### src/rtl/if_id_buffer.sv
// rtl/if_id_buffer.sv - IF/ID decoupling FIFO between fetch and decode
// Optional IF_ID_PERF_EN adds stall-cycle and flush-event counters.
module if_id_buffer #(
  parameter int          DEPTH    = 2,
  parameter logic [31:0] NOP_WORD = 32'h0000_0000
) (
  input  logic                     clk,
  input  logic                     rst,
  input  logic [31:0]              IR_F,
  input  logic [31:0]              PCInc4_F,
  input  logic                     valid_F,
  input  logic                     stall_D,
  input  logic                     flush_D,
  output logic [31:0]              IR_D,
  output logic [31:0]              PCInc4_D,
  output logic                     valid_D,
  output logic                     stall_F,
`ifdef IF_ID_PERF_EN
  output logic [31:0]              perf_stall_cycles,
  output logic [31:0]              perf_flush_count,
`endif
  output logic [$clog2(DEPTH):0]   count
);

  localparam int PW = $clog2(DEPTH);
  localparam int CW = PW + 1;

  logic [31:0]   ir_mem_q [DEPTH];
  logic [31:0]   pc_mem_q [DEPTH];
  logic [PW-1:0] rd_ptr_q, rd_ptr_d;
  logic [PW-1:0] wr_ptr_q, wr_ptr_d;
  logic [CW-1:0] count_q, count_d;
  logic          push, pop;

  assign stall_F = (count_q == CW'(DEPTH));
  assign valid_D = (count_q != '0);
  assign push    = valid_F & ~stall_F & ~flush_D;
  assign pop     = valid_D & ~stall_D & ~flush_D;

  assign IR_D     = valid_D ? ir_mem_q[rd_ptr_q] : NOP_WORD;
  assign PCInc4_D = valid_D ? pc_mem_q[rd_ptr_q] : 32'h0;
  assign count    = count_q;

  always_comb begin
    rd_ptr_d = rd_ptr_q;
    wr_ptr_d = wr_ptr_q;
    count_d  = count_q;
    if (flush_D) begin
      rd_ptr_d = '0;
      wr_ptr_d = '0;
      count_d  = '0;
    end else begin
      if (push) wr_ptr_d = wr_ptr_q + PW'(1);
      if (pop)  rd_ptr_d = rd_ptr_q + PW'(1);
      if (push && !pop)      count_d = count_q + CW'(1);
      else if (pop && !push) count_d = count_q - CW'(1);
    end
  end

  always_ff @(posedge clk or posedge rst) begin
    if (rst) begin
      rd_ptr_q <= '0;
      wr_ptr_q <= '0;
      count_q  <= '0;
    end else begin
      rd_ptr_q <= rd_ptr_d;
      wr_ptr_q <= wr_ptr_d;
      count_q  <= count_d;
    end
  end

  // Storage needs no reset: count gates every read of it.
  always_ff @(posedge clk) begin
    if (push) begin
      ir_mem_q[wr_ptr_q] <= IR_F;
      pc_mem_q[wr_ptr_q] <= PCInc4_F;
    end
  end

`ifdef IF_ID_PERF_EN
  logic [31:0] perf_stall_q, perf_flush_q;

  always_ff @(posedge clk or posedge rst) begin
    if (rst) begin
      perf_stall_q <= '0;
      perf_flush_q <= '0;
    end else begin
      if (stall_F) perf_stall_q <= perf_stall_q + 32'd1;
      if (flush_D) perf_flush_q <= perf_flush_q + 32'd1;
    end
  end

  assign perf_stall_cycles = perf_stall_q;
  assign perf_flush_count  = perf_flush_q;
`endif

endmodule
### config.mk
export PLATFORM = asap7
export DESIGN_NAME = if_id_buffer
export DESIGN_NICKNAME = d
export VERILOG_FILES = /design/src/rtl/if_id_buffer.sv
export SDC_FILE = /design/constraint.sdc
export NUM_CORES = 1
export LEC_CHECK = 0
export CAP_MARGIN = 0
export CORE_MARGIN = 1
export CORE_UTILIZATION = 68
export CORNER = TC
export DETAILED_ROUTE_END_ITERATION = 8
export DONT_BUFFER_PORTS = 1
export GPL_TIMING_DRIVEN = 0
export HOLD_SLACK_MARGIN = 15.0
export PLACE_DENSITY_LB_ADDON = 0.08
export SETUP_SLACK_MARGIN = 40.0
export SYNTH_ARGS = -nofsm -noshare
export SYNTH_HDL_FRONTEND = slang
export SYNTH_SLANG_ARGS = --single-unit
### constraint.sdc
# times in ps, capacitances in fF
create_clock -name clk -period 390 [get_ports clk]
set_input_delay 58.5 -clock clk [delete_from_list [all_inputs] [get_ports clk]]
set_output_delay 58.5 -clock clk [all_outputs]
set_load 5 [all_outputs]
* Word-level counts from Yosys, hierarchy flattened
Memory sizes are Yosys's and may differ from the RTL's. Index checks and enable logic that the tools add are counted.
Cells by class: bitwise logic cells 7, equal/unequal tests 1, muxes and demuxes 11, $add $sub $neg 4, reductions and logical operators 8
Operators by type and width (count):
- 32-bit two-way mux | 2
- 1-bit two-way mux | 6
- 2-bit two-way mux | 3
- 2-bit nonzero test | 3
- 1-bit AND | 4
- 1-bit NOT | 3
- 3-bit nonzero test | 1
- 1-bit adder, second input constant | 2
- 2-bit by 1-bit adder with 2-bit output, second input constant | 1
- 2-bit == test, second input constant | 1
- 1-bit logical AND | 2
- 1-bit logical NOT | 2
- 2-bit by 1-bit subtractor with 2-bit output, second input constant | 1
Word-level totals: input bits 69, bits in registers 4, memory bits (writable) 128, output and inout port bits 68, word-level logic and storage cells 36, memories kept 2
Memory list:
- ir_mem_q | depth 2, bits a word 32, read ports 1, clocked after Yosys merged registers in 0, write ports 1, RTL line 28 | logic [31:0] ir_mem_q [DEPTH];
- pc_mem_q | depth 2, bits a word 32, read ports 1, clocked after Yosys merged registers in 0, write ports 1, RTL line 29 | logic [31:0] pc_mem_q [DEPTH];

* Depth between registers and ports, before layout
Gate-level depths: netlist (run 1).
word-level depth 9, gate-level depth with buffers 7, mapped depth without buffers 4

* Least setup slack after synthesis (run 1)
OpenSTA, ideal clock, no wires.
path type register -> output, from reg count_q[0], in the netlist count[0], to out IR_D[23], buffers on the path 2, slack 132.6 ps, arrival time 198.9 ps, data required time 331.5 ps, stages on the path, launching flop included 5, path through DFFASRHQNx1 > NAND2x1 > BUFx2 > BUFx2 > OA211x2
Between the ends: longest elaborated chain between the ends 2
Ends and longest elaborated chain:
- start: declaration | RTL line 32 | logic [CW-1:0] count_q, count_d;
- start signal: assignment | RTL line 68 | count_q <= count_d;
- 2-bit nonzero test | RTL line 36 | assign valid_D = (count_q != '0);
- 32-bit two-way mux | RTL line 40 | assign IR_D = valid_D ? ir_mem_q[rd_ptr_q] : NOP_WORD;
- end: declaration | RTL line 14 | output logic [31:0] IR_D,
No other way between the ends.

* Final worst setup path (run 1)
from reg count_q[1], in the netlist count[1], to out IR_D[25]
Same word-level chain as after synthesis.

==> results of run 1 <==
==> logic make-up (layout without fill, tap and decap cells) <==
logic type             Yosys count  in the layout  share of synthesized area [%]
AO/OA/AOI/OAI                  266            266                           31.6
AND/OR/NAND/NOR                139            139                           13.9
buffers and inverters          135            369                           10.4
flip-flops                     132            132                           44.0
other                            1              4                         0.0496
==> power groups by stage <==
stage | logic (mW) | registers, mW | clock network [mW]
final | 0.395 | 0.594 | 0.417
after global routing | 0.408 | 0.598 | 0.428
after CTS | 0.372 | 0.592 | 0.414
after detailed placement | 0.310 | 0.603 | 0
after global placement | 0.306 | 0.601 | 0
after floorplan | 0.284 | 0.599 | 0
==> how the worst max path moves through the flow <==
stage | startpoint | end | slack [ps] | depth (start not counted)
2_1_floorplan | count[0] | IR_D[23] | 133 | 4
3_3_place_gp | count[0] | IR_D[28] | 107 | 4
3_5_place_dp | count[0] | PCInc4_D[11] | 104 | 4
4_1_cts | count[0] | PCInc4_D[11] | 41 | 4
5_1_grt | count[1] | PCInc4_D[11] | 41 | 4
6_report | count[1] | IR_D[25] | 48 | 4
==> flip-flops by register name, summed over array words and instances, names as in the netlist <==
register and flops:
count 2, pc_mem_q 64, ir_mem_q 64, wr_ptr_q 1
rd_ptr_q 1
==> worst reg2reg max path, stage by stage, from the launching register on <==
cell	delay, ps
DFFASRHQNx1	63
BUFx3	27
INVx3	15
OA211x2	38
BUFx6f	23
BUFx12f	23
BUFx6f	27
AOI21x1	17
AO21x1	21
BUFx2	19
==> stage by stage <==
step                      util (%)  power (mW)  setup slack, ps
after detailed placement      72.3       0.914              104
after global routing          88.5        1.43             41.2
after CTS                     85.9        1.38             40.7
after floorplan                  -       0.883              133
final                         88.5        1.41             48.5
after global placement        72.3       0.907              107
==> synthesized netlist by cell type (all sizes together) <==
cell / count / share of area, %
OA211: 67 / 8.9
INV: 72 / 3.6
AND2: 2 / 0.26
AO21: 129 / 14
OAI21: 1 / 0.13
AND3: 68 / 6.7
DFFASRHQN: 4 / 1.7
BUF: 63 / 6.8
AOI21: 64 / 8.5
OA21: 5 / 0.58
DFFHQN: 128 / 42
TIEHI: 1 / 0.050
OR3: 1 / 0.099
NAND2: 68 / 6.8
==> cell type report <==
cell class,count,area share (%)
flip-flops and latches,132,34.9
repair buffers,203,13.4
tie cells,4,0.157
plain buffers,63,5.68
clock buffers,31,4.70
multi-input cells,405,36.2
inverters,72,2.86
well taps,82,2.15
==> repair_timing <==
| item | in CTS | in global routing |
|---|---|---|
| setup endpoints to repair | 46 | 46 |
| setup buffers | 2 | 1 |
| hold buffers | 159 | 41 |
| cloned | 0 | 0 |
| pin swaps | 1 | 4 |
| hold endpoints to repair | 136 | 74 |
| resized for setup | 6 | 9 |
==> per-layer routing <==
metal | global-route usage, % | up-vias | wire, um
M7 | 0 | - | 0
M6 | 0 | 0 | 0
M5 | 5.22 | 0 | 112
M4 | 4.81 | 125 | 313
M3 | 30.0 | 720 | 1240
M2 | 29.1 | 3889 | 688
M1 | - | 2741 | -
==> impl_metrics.csv, run 1 <==
group,metric,value,unit
global_routing,grt_pass1_wl,3240,um
cts,cts_max_path_buffers,2,
placed_design,globalplace.congestion,0.563,
cells_and_area,design_area,111,sq um
global_routing,grt-ovfl-total,0,
cts,clockRootBuffer,"BUFx4",
critical_path,worstPathRequired,332,ps
synth,synth_seq_area_share,44.0,%
timing,tightest_slew,81.6,ps
power_and_ir_drop,power_density,12600,nW/um^2
power_and_ir_drop,cellInternalPower,997,uW
synth,synth_cell_types,22,
detailed_routing,drt_first_pass_iters,7,
detailed_routing,vias_per_cell,7.54,
cells_and_area,antenna_cells,0,
timing,finalHoldViolations,0,
cts,clk_pin_slew,14,ps
hold_path,timing.hold.worst_endpoint,"ir_mem_q[1][1]",
critical_path,cp_max_fo,10,
critical_path,critPathTopFamily,"flip-flops",
critical_path,setup.worst_path.start_class,"flip-flop",
timing,fmax,2.93,GHz
cells_and_area,multi_input_area,40.2,sq um
hold_path,holdPathStages,3,
timing,fin_crit_sh,87.6,%
critical_path,critical_path_class,"reg2out",
cells_and_area,area.growth.synth_to_final,25.9,%
critical_path,worst_path_most_repeated_cell,"BUFx3",
cts,cts_made_buffers,17,
detailed_routing,wl_per_cell,2.37,um
die,rows,41,
timing,period_needed,342,ps
synth,syn_area,88.3,sq um
cells_and_area,seq_area,38.8,sq um
cells_and_area,final_nets,967,
global_routing,grt_usage,14.2,%
timing,setup_viol,0,
critical_path,worstPathArrival,283,ps
die,die_h,13.4,um
critical_path,crit_chain,"NAND2x1, BUFx3, BUFx3, OA211x2",
timing,hold_slack,17.3,ps
power_and_ir_drop,leakagePower,97.7,nW
critical_path,slowest_delay,64,ps
power_and_ir_drop,pwr-share-seq,42.3,%
cells_and_area,drive_above_1_share,46.5,%
detailed_routing,ant_nets,0,
die,core_area,126,sq um
die,die_x,13.4,um
cells_and_area,fin_cells,992,
timing,slew_headroom,74.5,%
global_routing,grt_pass1_vias,6714,
die,start_util,70.3,%
power_and_ir_drop,p_clk_share,29.6,%
critical_path,r2r_cells,9,
cells_and_area,final_common_cell,"BUFx2",
cts,clock_latency,84,ps
synth,synth-seq-cells,132,
placed_design,io_buffers,0,
placed_design,place_inst,758,
cts,clock-sinks,132,
cells_and_area,layout_common_cells,"BUFx2, DFFHQNx1, AO21x1",
synth,ys.warnings.count,1,
critical_path,timing.critical_path.buf_inv,2,
placed_design,dpl.hpwl,1290,um
power_and_ir_drop,power.switching,409,uW
detailed_routing,drtIter0Drc,138,
power_and_ir_drop,p_sw_share,29.1,%
synth,synthCells,673,
placed_design,place_area,90.8,sq um
cts,cts_tree,"done",
cts,htreeDepth,4,
synth,avgSynthCellArea,0.131,sq um
hold_path,worstHoldPathType,"in2reg",
critical_path,r2r_end,"ir_mem_q[0][19]",
critical_path,critPathSlowestCell,"DFFASRHQNx1",
detailed_routing,vias,7475,
detailed_routing,drc,0,
timing,tns,0,ps
flow_run,maxCapViolCount,0,
run_status,status,"finished clean",
power_and_ir_drop,ir_worst_vdd,0.00664,V
cells_and_area,fillerInstances,420,
die,num_io_pins,137,
critical_path,r2r_slack,103,ps
detailed_routing,routed_wl,2350,um
power_and_ir_drop,power_frac_comb,28.1,%
timing,rsz0062_at_grt,"no",
die,die-area,179,sq um
global_routing,grt_max_degree,17,
critical_path,crit_path_end_kind,"output port",
timing,final_max_slew_viol_count,0,
timing,finalClockSkew,6.15,ps
critical_path,reg2reg_from,"count[0]",
hold_path,hold_start,"IR_F[1]",
(Power assumes the default switching activity.)
==> run 2: changes to the inputs <==
Settings changed: ABC_CLOCK_PERIOD_IN_PS from default to 400.
Clock period 390 ps to 400 ps, I/O delays scaled along.
==> impl_metrics.csv, run 2 (synthesized netlist as in run 1, its figures left out) <==
group,metric,value,unit
placed_design,dpl.hpwl,1290,um
timing,tightest_slew,82.9,ps
critical_path,worstPathArrival,291,ps
critical_path,slowest_delay,67,ps
detailed_routing,wl_per_cell,2.27,um
detailed_routing,drt_first_pass_iters,4,
placed_design,place_area,90.8,sq um
global_routing,grt_pass1_wl,3250,um
cells_and_area,fillerInstances,405,
critical_path,timing.critical_path.buf_inv,2,
timing,rsz0062_at_grt,"no",
cells_and_area,final_nets,968,
critical_path,setup.worst_path.start_class,"flip-flop",
cts,cts_tree,"done",
die,core_area,126,sq um
timing,period_needed,351,ps
global_routing,grt-ovfl-total,0,
power_and_ir_drop,ir_worst_vdd,0.00641,V
critical_path,r2r_slack,114,ps
die,die_x,13.4,um
timing,setup_viol,0,
critical_path,crit_path_end_kind,"output port",
timing,finalHoldViolations,0,
die,die_h,13.4,um
cells_and_area,final_common_cell,"BUFx2",
power_and_ir_drop,total_power,1.37,mW
die,num_io_pins,137,
cts,clk_pin_slew,14,ps
run_status,status,"finished clean",
critical_path,worst_path_most_repeated_cell,"BUFx3",
detailed_routing,drc,0,
detailed_routing,vias,7452,
cts,htreeDepth,4,
timing,fin_crit_sh,87.7,%
cells_and_area,multi_input_area,40.2,sq um
detailed_routing,routed_wl,2260,um
cts,cts_made_buffers,17,
cells_and_area,layout_common_cells,"BUFx2, DFFHQNx1, AO21x1",
cells_and_area,area.growth.synth_to_final,25.8,%
die,start_util,70.3,%
timing,finalClockSkew,4.67,ps
cts,clockRootBuffer,"BUFx4",
cells_and_area,design_area,111,sq um
placed_design,place_inst,758,
timing,final_max_slew_viol_count,0,
detailed_routing,drtIter0Drc,156,
critical_path,worstPathRequired,340,ps
global_routing,grt_usage,14.2,%
timing,tns,0,ps
cts,clock_latency,82,ps
cells_and_area,finish.utilization,88.4,%
cells_and_area,seq_area,38.8,sq um
power_and_ir_drop,leakagePower,97.2,nW
detailed_routing,vias_per_cell,7.50,
global_routing,grt_max_degree,17,
global_routing,grt_pass1_vias,6732,
timing,slew_headroom,74.1,%
placed_design,io_buffers,0,
cells_and_area,fin_cells,993,
power_and_ir_drop,power_density,12300,nW/um^2
die,die-area,179,sq um
critical_path,critPathSlowestCell,"DFFASRHQNx1",
flow_run,maxCapViolCount,0,
cells_and_area,drive_above_1_share,46.5,%
cts,cts_max_path_buffers,2,
critical_path,critPathTopFamily,"buffers and inverters",
critical_path,critical_path_class,"reg2out",
cts,clock-sinks,132,
cells_and_area,antenna_cells,0,
timing,fmax,2.85,GHz
die,rows,41,
detailed_routing,ant_nets,0,
critical_path,cp_max_fo,10,
placed_design,globalplace.congestion,0.563,
hold_path,worstHoldPathType,"in2reg",
critical_path,crit_chain,"BUFx3, BUFx3, NAND2x1, OA211x2",
-- run 2: cell type report --
type,count,area share [%]
Multi-Input combinational cell,405,36.2
Inverter,72,2.86
Buffer,63,5.49
Tie cell,4,0.158
Timing Repair Buffer,204,13.4
Tap cell,82,2.15
Sequential cell,132,35.0
Clock buffer,31,4.70
-- run 2: per-stage QoR --
step           setup slack, ps  hold WS [ps]
3_5_place_dp               113          49.5
3_3_place_gp               116          49.0
6_report                  49.1          18.8
2_1_floorplan              141          47.5
5_1_grt                   40.7          15.6
4_1_cts                   32.8          12.3
-- run 2: final timing paths --
kind,from,end,depth (start not counted)
worst min-delay path,PCInc4_F[21],pc_mem_q[1][21],3
worst max register to register,count[0],ir_mem_q[0][1],9
max in group asynchronous,rst,count[1],5
worst max-delay path,rd_ptr_q,PCInc4_D[29],4
worst min register to register,pc_mem_q[1][6],pc_mem_q[1][6],2
min in group asynchronous,rst,wr_ptr_q,5
-- run 2: worst min-delay path, cell delays in order --
cell	delay [ps]
BUFx2	17
AND3x1	16
AO21x2	20
-- run 2: report_power, final --
| part | leakage, nW | internal, mW | total [mW] | switching (mW) |
|---|---|---|---|---|
| logic | 59.8 | 0.186 | 0.381 | 0.196 |
| clock network | 7.45 | 0.256 | 0.405 | 0.149 |
| registers | 30.0 | 0.529 | 0.579 | 0.0505 |
-- run 2: metal layers --
layer  vias up  GRT usage [%]  routed length, um
M7           -              0                  0
M3         703           29.9               1180
M5           0           5.31                 98
M6           0              0                  0
M2        3898           29.3                676
M4         108           4.90                300
M1        2743              -                  -
-- run 2: repair_timing --
action,CTS,global route
hold buffers,159,42
endpoints found under the setup margin,46,46
setup buffers,1,2
hold endpoints to repair,136,60
gates cloned,0,0
pin swaps,0,1
gates resized for setup,1,5
==> run 3: changes to the inputs <==
Settings changed: ABC_CLOCK_PERIOD_IN_PS 400 to 290, CORE_UTILIZATION 68 to 57.
Clock period 400 ps to 290 ps, I/O delays scaled along.
==> impl_metrics.csv, run 3 (synthesized netlist as in run 1, its figures left out) <==
group,metric,value,unit
power_and_ir_drop,leakagePower,133,nW
detailed_routing,vias,7821,
detailed_routing,vias_per_cell,7.14,
critical_path,slowest_delay,61,ps
placed_design,io_buffers,0,
critical_path,crit_path_end_kind,"output port",
die,die-area,209,sq um
cells_and_area,final_common_cell,"BUFx2",
power_and_ir_drop,ir_worst_vdd,0.00505,V
cts,cts_tree,"done",
cells_and_area,final_nets,1062,
cells_and_area,area.growth.synth_to_final,46.8,%
cts,cts_max_path_buffers,2,
global_routing,grt_usage,13.4,%
detailed_routing,routed_wl,2460,um
detailed_routing,ant_nets,0,
placed_design,place_area,91.0,sq um
hold_path,worstHoldPathType,"in2reg",
critical_path,critPathSlowestCell,"DFFASRHQNx1",
die,core_area,150,sq um
power_and_ir_drop,p_clk_share,29.8,%
die,die_x,14.4,um
cts,clock-sinks,132,
timing,final_max_slew_viol_count,0,
die,rows,45,
power_and_ir_drop,pwr-share-seq,40.9,%
global_routing,grt_pass1_wl,3550,um
cells_and_area,finish.utilization,86.2,%
timing,fmax,3.14,GHz
placed_design,dp_slack,18.3,ps
die,start_util,58.7,%
die,num_io_pins,137,
global_routing,grt_max_degree,17,
cells_and_area,fillerInstances,550,
critical_path,setup.worst_path.start_class,"flip-flop",
run_status,status,"complete, but fails checks",
timing,finalHoldViolations,0,
power_and_ir_drop,power.switching,568,uW
timing,hold_slack,17.5,ps
critical_path,cp_max_fo,5,
timing,rsz0062_at_grt,"yes",
timing,tns,-1490,ps
hold_path,holdPathStages,4,
cts,clock_latency,83,ps
detailed_routing,drtIter0Drc,144,
critical_path,worstPathArrival,275,ps
timing,setup_viol,76,
power_and_ir_drop,cellInternalPower,1.39,mW
timing,period_needed,319,ps
detailed_routing,wl_per_cell,2.24,um
cells_and_area,drive_above_1_share,52.7,%
placed_design,globalplace.congestion,0.565,
hold_path,timing.hold.worst_endpoint,"ir_mem_q[0][26]",
cts,clockRootBuffer,"BUFx4",
detailed_routing,drc,0,
critical_path,worstPathRequired,247,ps
critical_path,crit_chain,"BUFx3, BUFx12f, BUFx6f, NAND2x1, OA211x2",
hold_path,hold_start,"IR_F[26]",
power_and_ir_drop,power_frac_comb,29.3,%
detailed_routing,drt_first_pass_iters,4,
timing,setup_ws,-29.0,ps
critical_path,reg2reg_from,"count[0]",
global_routing,grt-ovfl-total,0,
critical_path,r2r_end,"ir_mem_q[1][20]",
cts,htreeDepth,4,
die,die_h,14.4,um
critical_path,r2r_cells,10,
critical_path,critical_path_class,"reg2out",
timing,tightest_slew,67.1,ps
global_routing,grt_pass1_vias,7115,
cells_and_area,antenna_cells,0,
cells_and_area,layout_common_cells,"BUFx2, DFFHQNx1, AO21x1",
critical_path,r2r_slack,-2,ps
timing,slew_headroom,79.0,%
placed_design,dpl.hpwl,1340,um
timing,finalClockSkew,4.50,ps
cts,clk_pin_slew,15,ps
run_status,violations,"setup timing",
power_and_ir_drop,power_density,15100,nW/um^2
flow_run,maxCapViolCount,0,
cells_and_area,design_area,130,sq um
power_and_ir_drop,p_sw_share,29.1,%
timing,fin_crit_sh,110,%
cts,cts_made_buffers,17,
run 3: area by class of cell:
class	count	area, sq um	area share (%)
tie	4	0.175	0.135
clock inverter	4	0.321	0.248
sequential	132	38.8	30.0
inverter	72	3.28	2.53
tap	90	2.62	2.03
multi-input combinational	407	41.2	31.8
clock buffer	28	5.15	3.97
timing repair buffer	296	27.1	20.9
buffer	63	10.9	8.41
run 3: how the worst max path moves through the flow:
stage | endpoint | cells past startpoint | start | slack (ps)
floorplan | ir_mem_q[1][0] | 7 | count[0] | 43
global placement | pc_mem_q[1][30] | 6 | count[0] | 22
detailed placement | ir_mem_q[1][14] | 6 | count[0] | 18
CTS | PCInc4_D[10] | 5 | rd_ptr_q | -22
global route | IR_D[2] | 5 | rd_ptr_q | -37
finish | PCInc4_D[18] | 5 | rd_ptr_q | -29
run 3: timing repair:
action	in CTS	in global routing
hold buffers	169	72
setup buffers	16	8
resized for setup	195	35
pin swaps	162	28
hold endpoints to repair	136	65
cloned	27	6
endpoints found under the setup margin	188	194
run 3: stage by stage:
stage / power [mW] / instances
6_report: 1.95 / 1096
5_1_grt: 1.99 / 1096
4_1_cts: 1.91 / 1010
3_5_place_dp: 1.23 / 766
3_3_place_gp: 1.22 / 766
2_1_floorplan: 1.19 / 676
run 3: worst max-delay path, delay by kind of cell (launching register included):
kind	cells	cell delay [ps]
buffers and inverters	3	68
flip-flops	1	61
AO/OA/AOI/OAI	1	50
AND/OR/NAND/NOR	1	9
run 3: power by group through the flow:
stage | Combinational, mW | Sequential [mW] | Clock (mW)
after floorplan | 0.382 | 0.805 | 0
after global placement | 0.413 | 0.809 | 0
after detailed placement | 0.419 | 0.812 | 0
after CTS | 0.534 | 0.796 | 0.581
after global routing | 0.594 | 0.804 | 0.596
final | 0.573 | 0.799 | 0.583
run 3: layer usage:
layer | wire length (um) | global-route usage (%)
M2 | 806 | 28.4
M5 | 94 | 4.54
M6 | 0 | 0
M4 | 319 | 4.98
M3 | 1240 | 27.3
M7 | 0 | 0
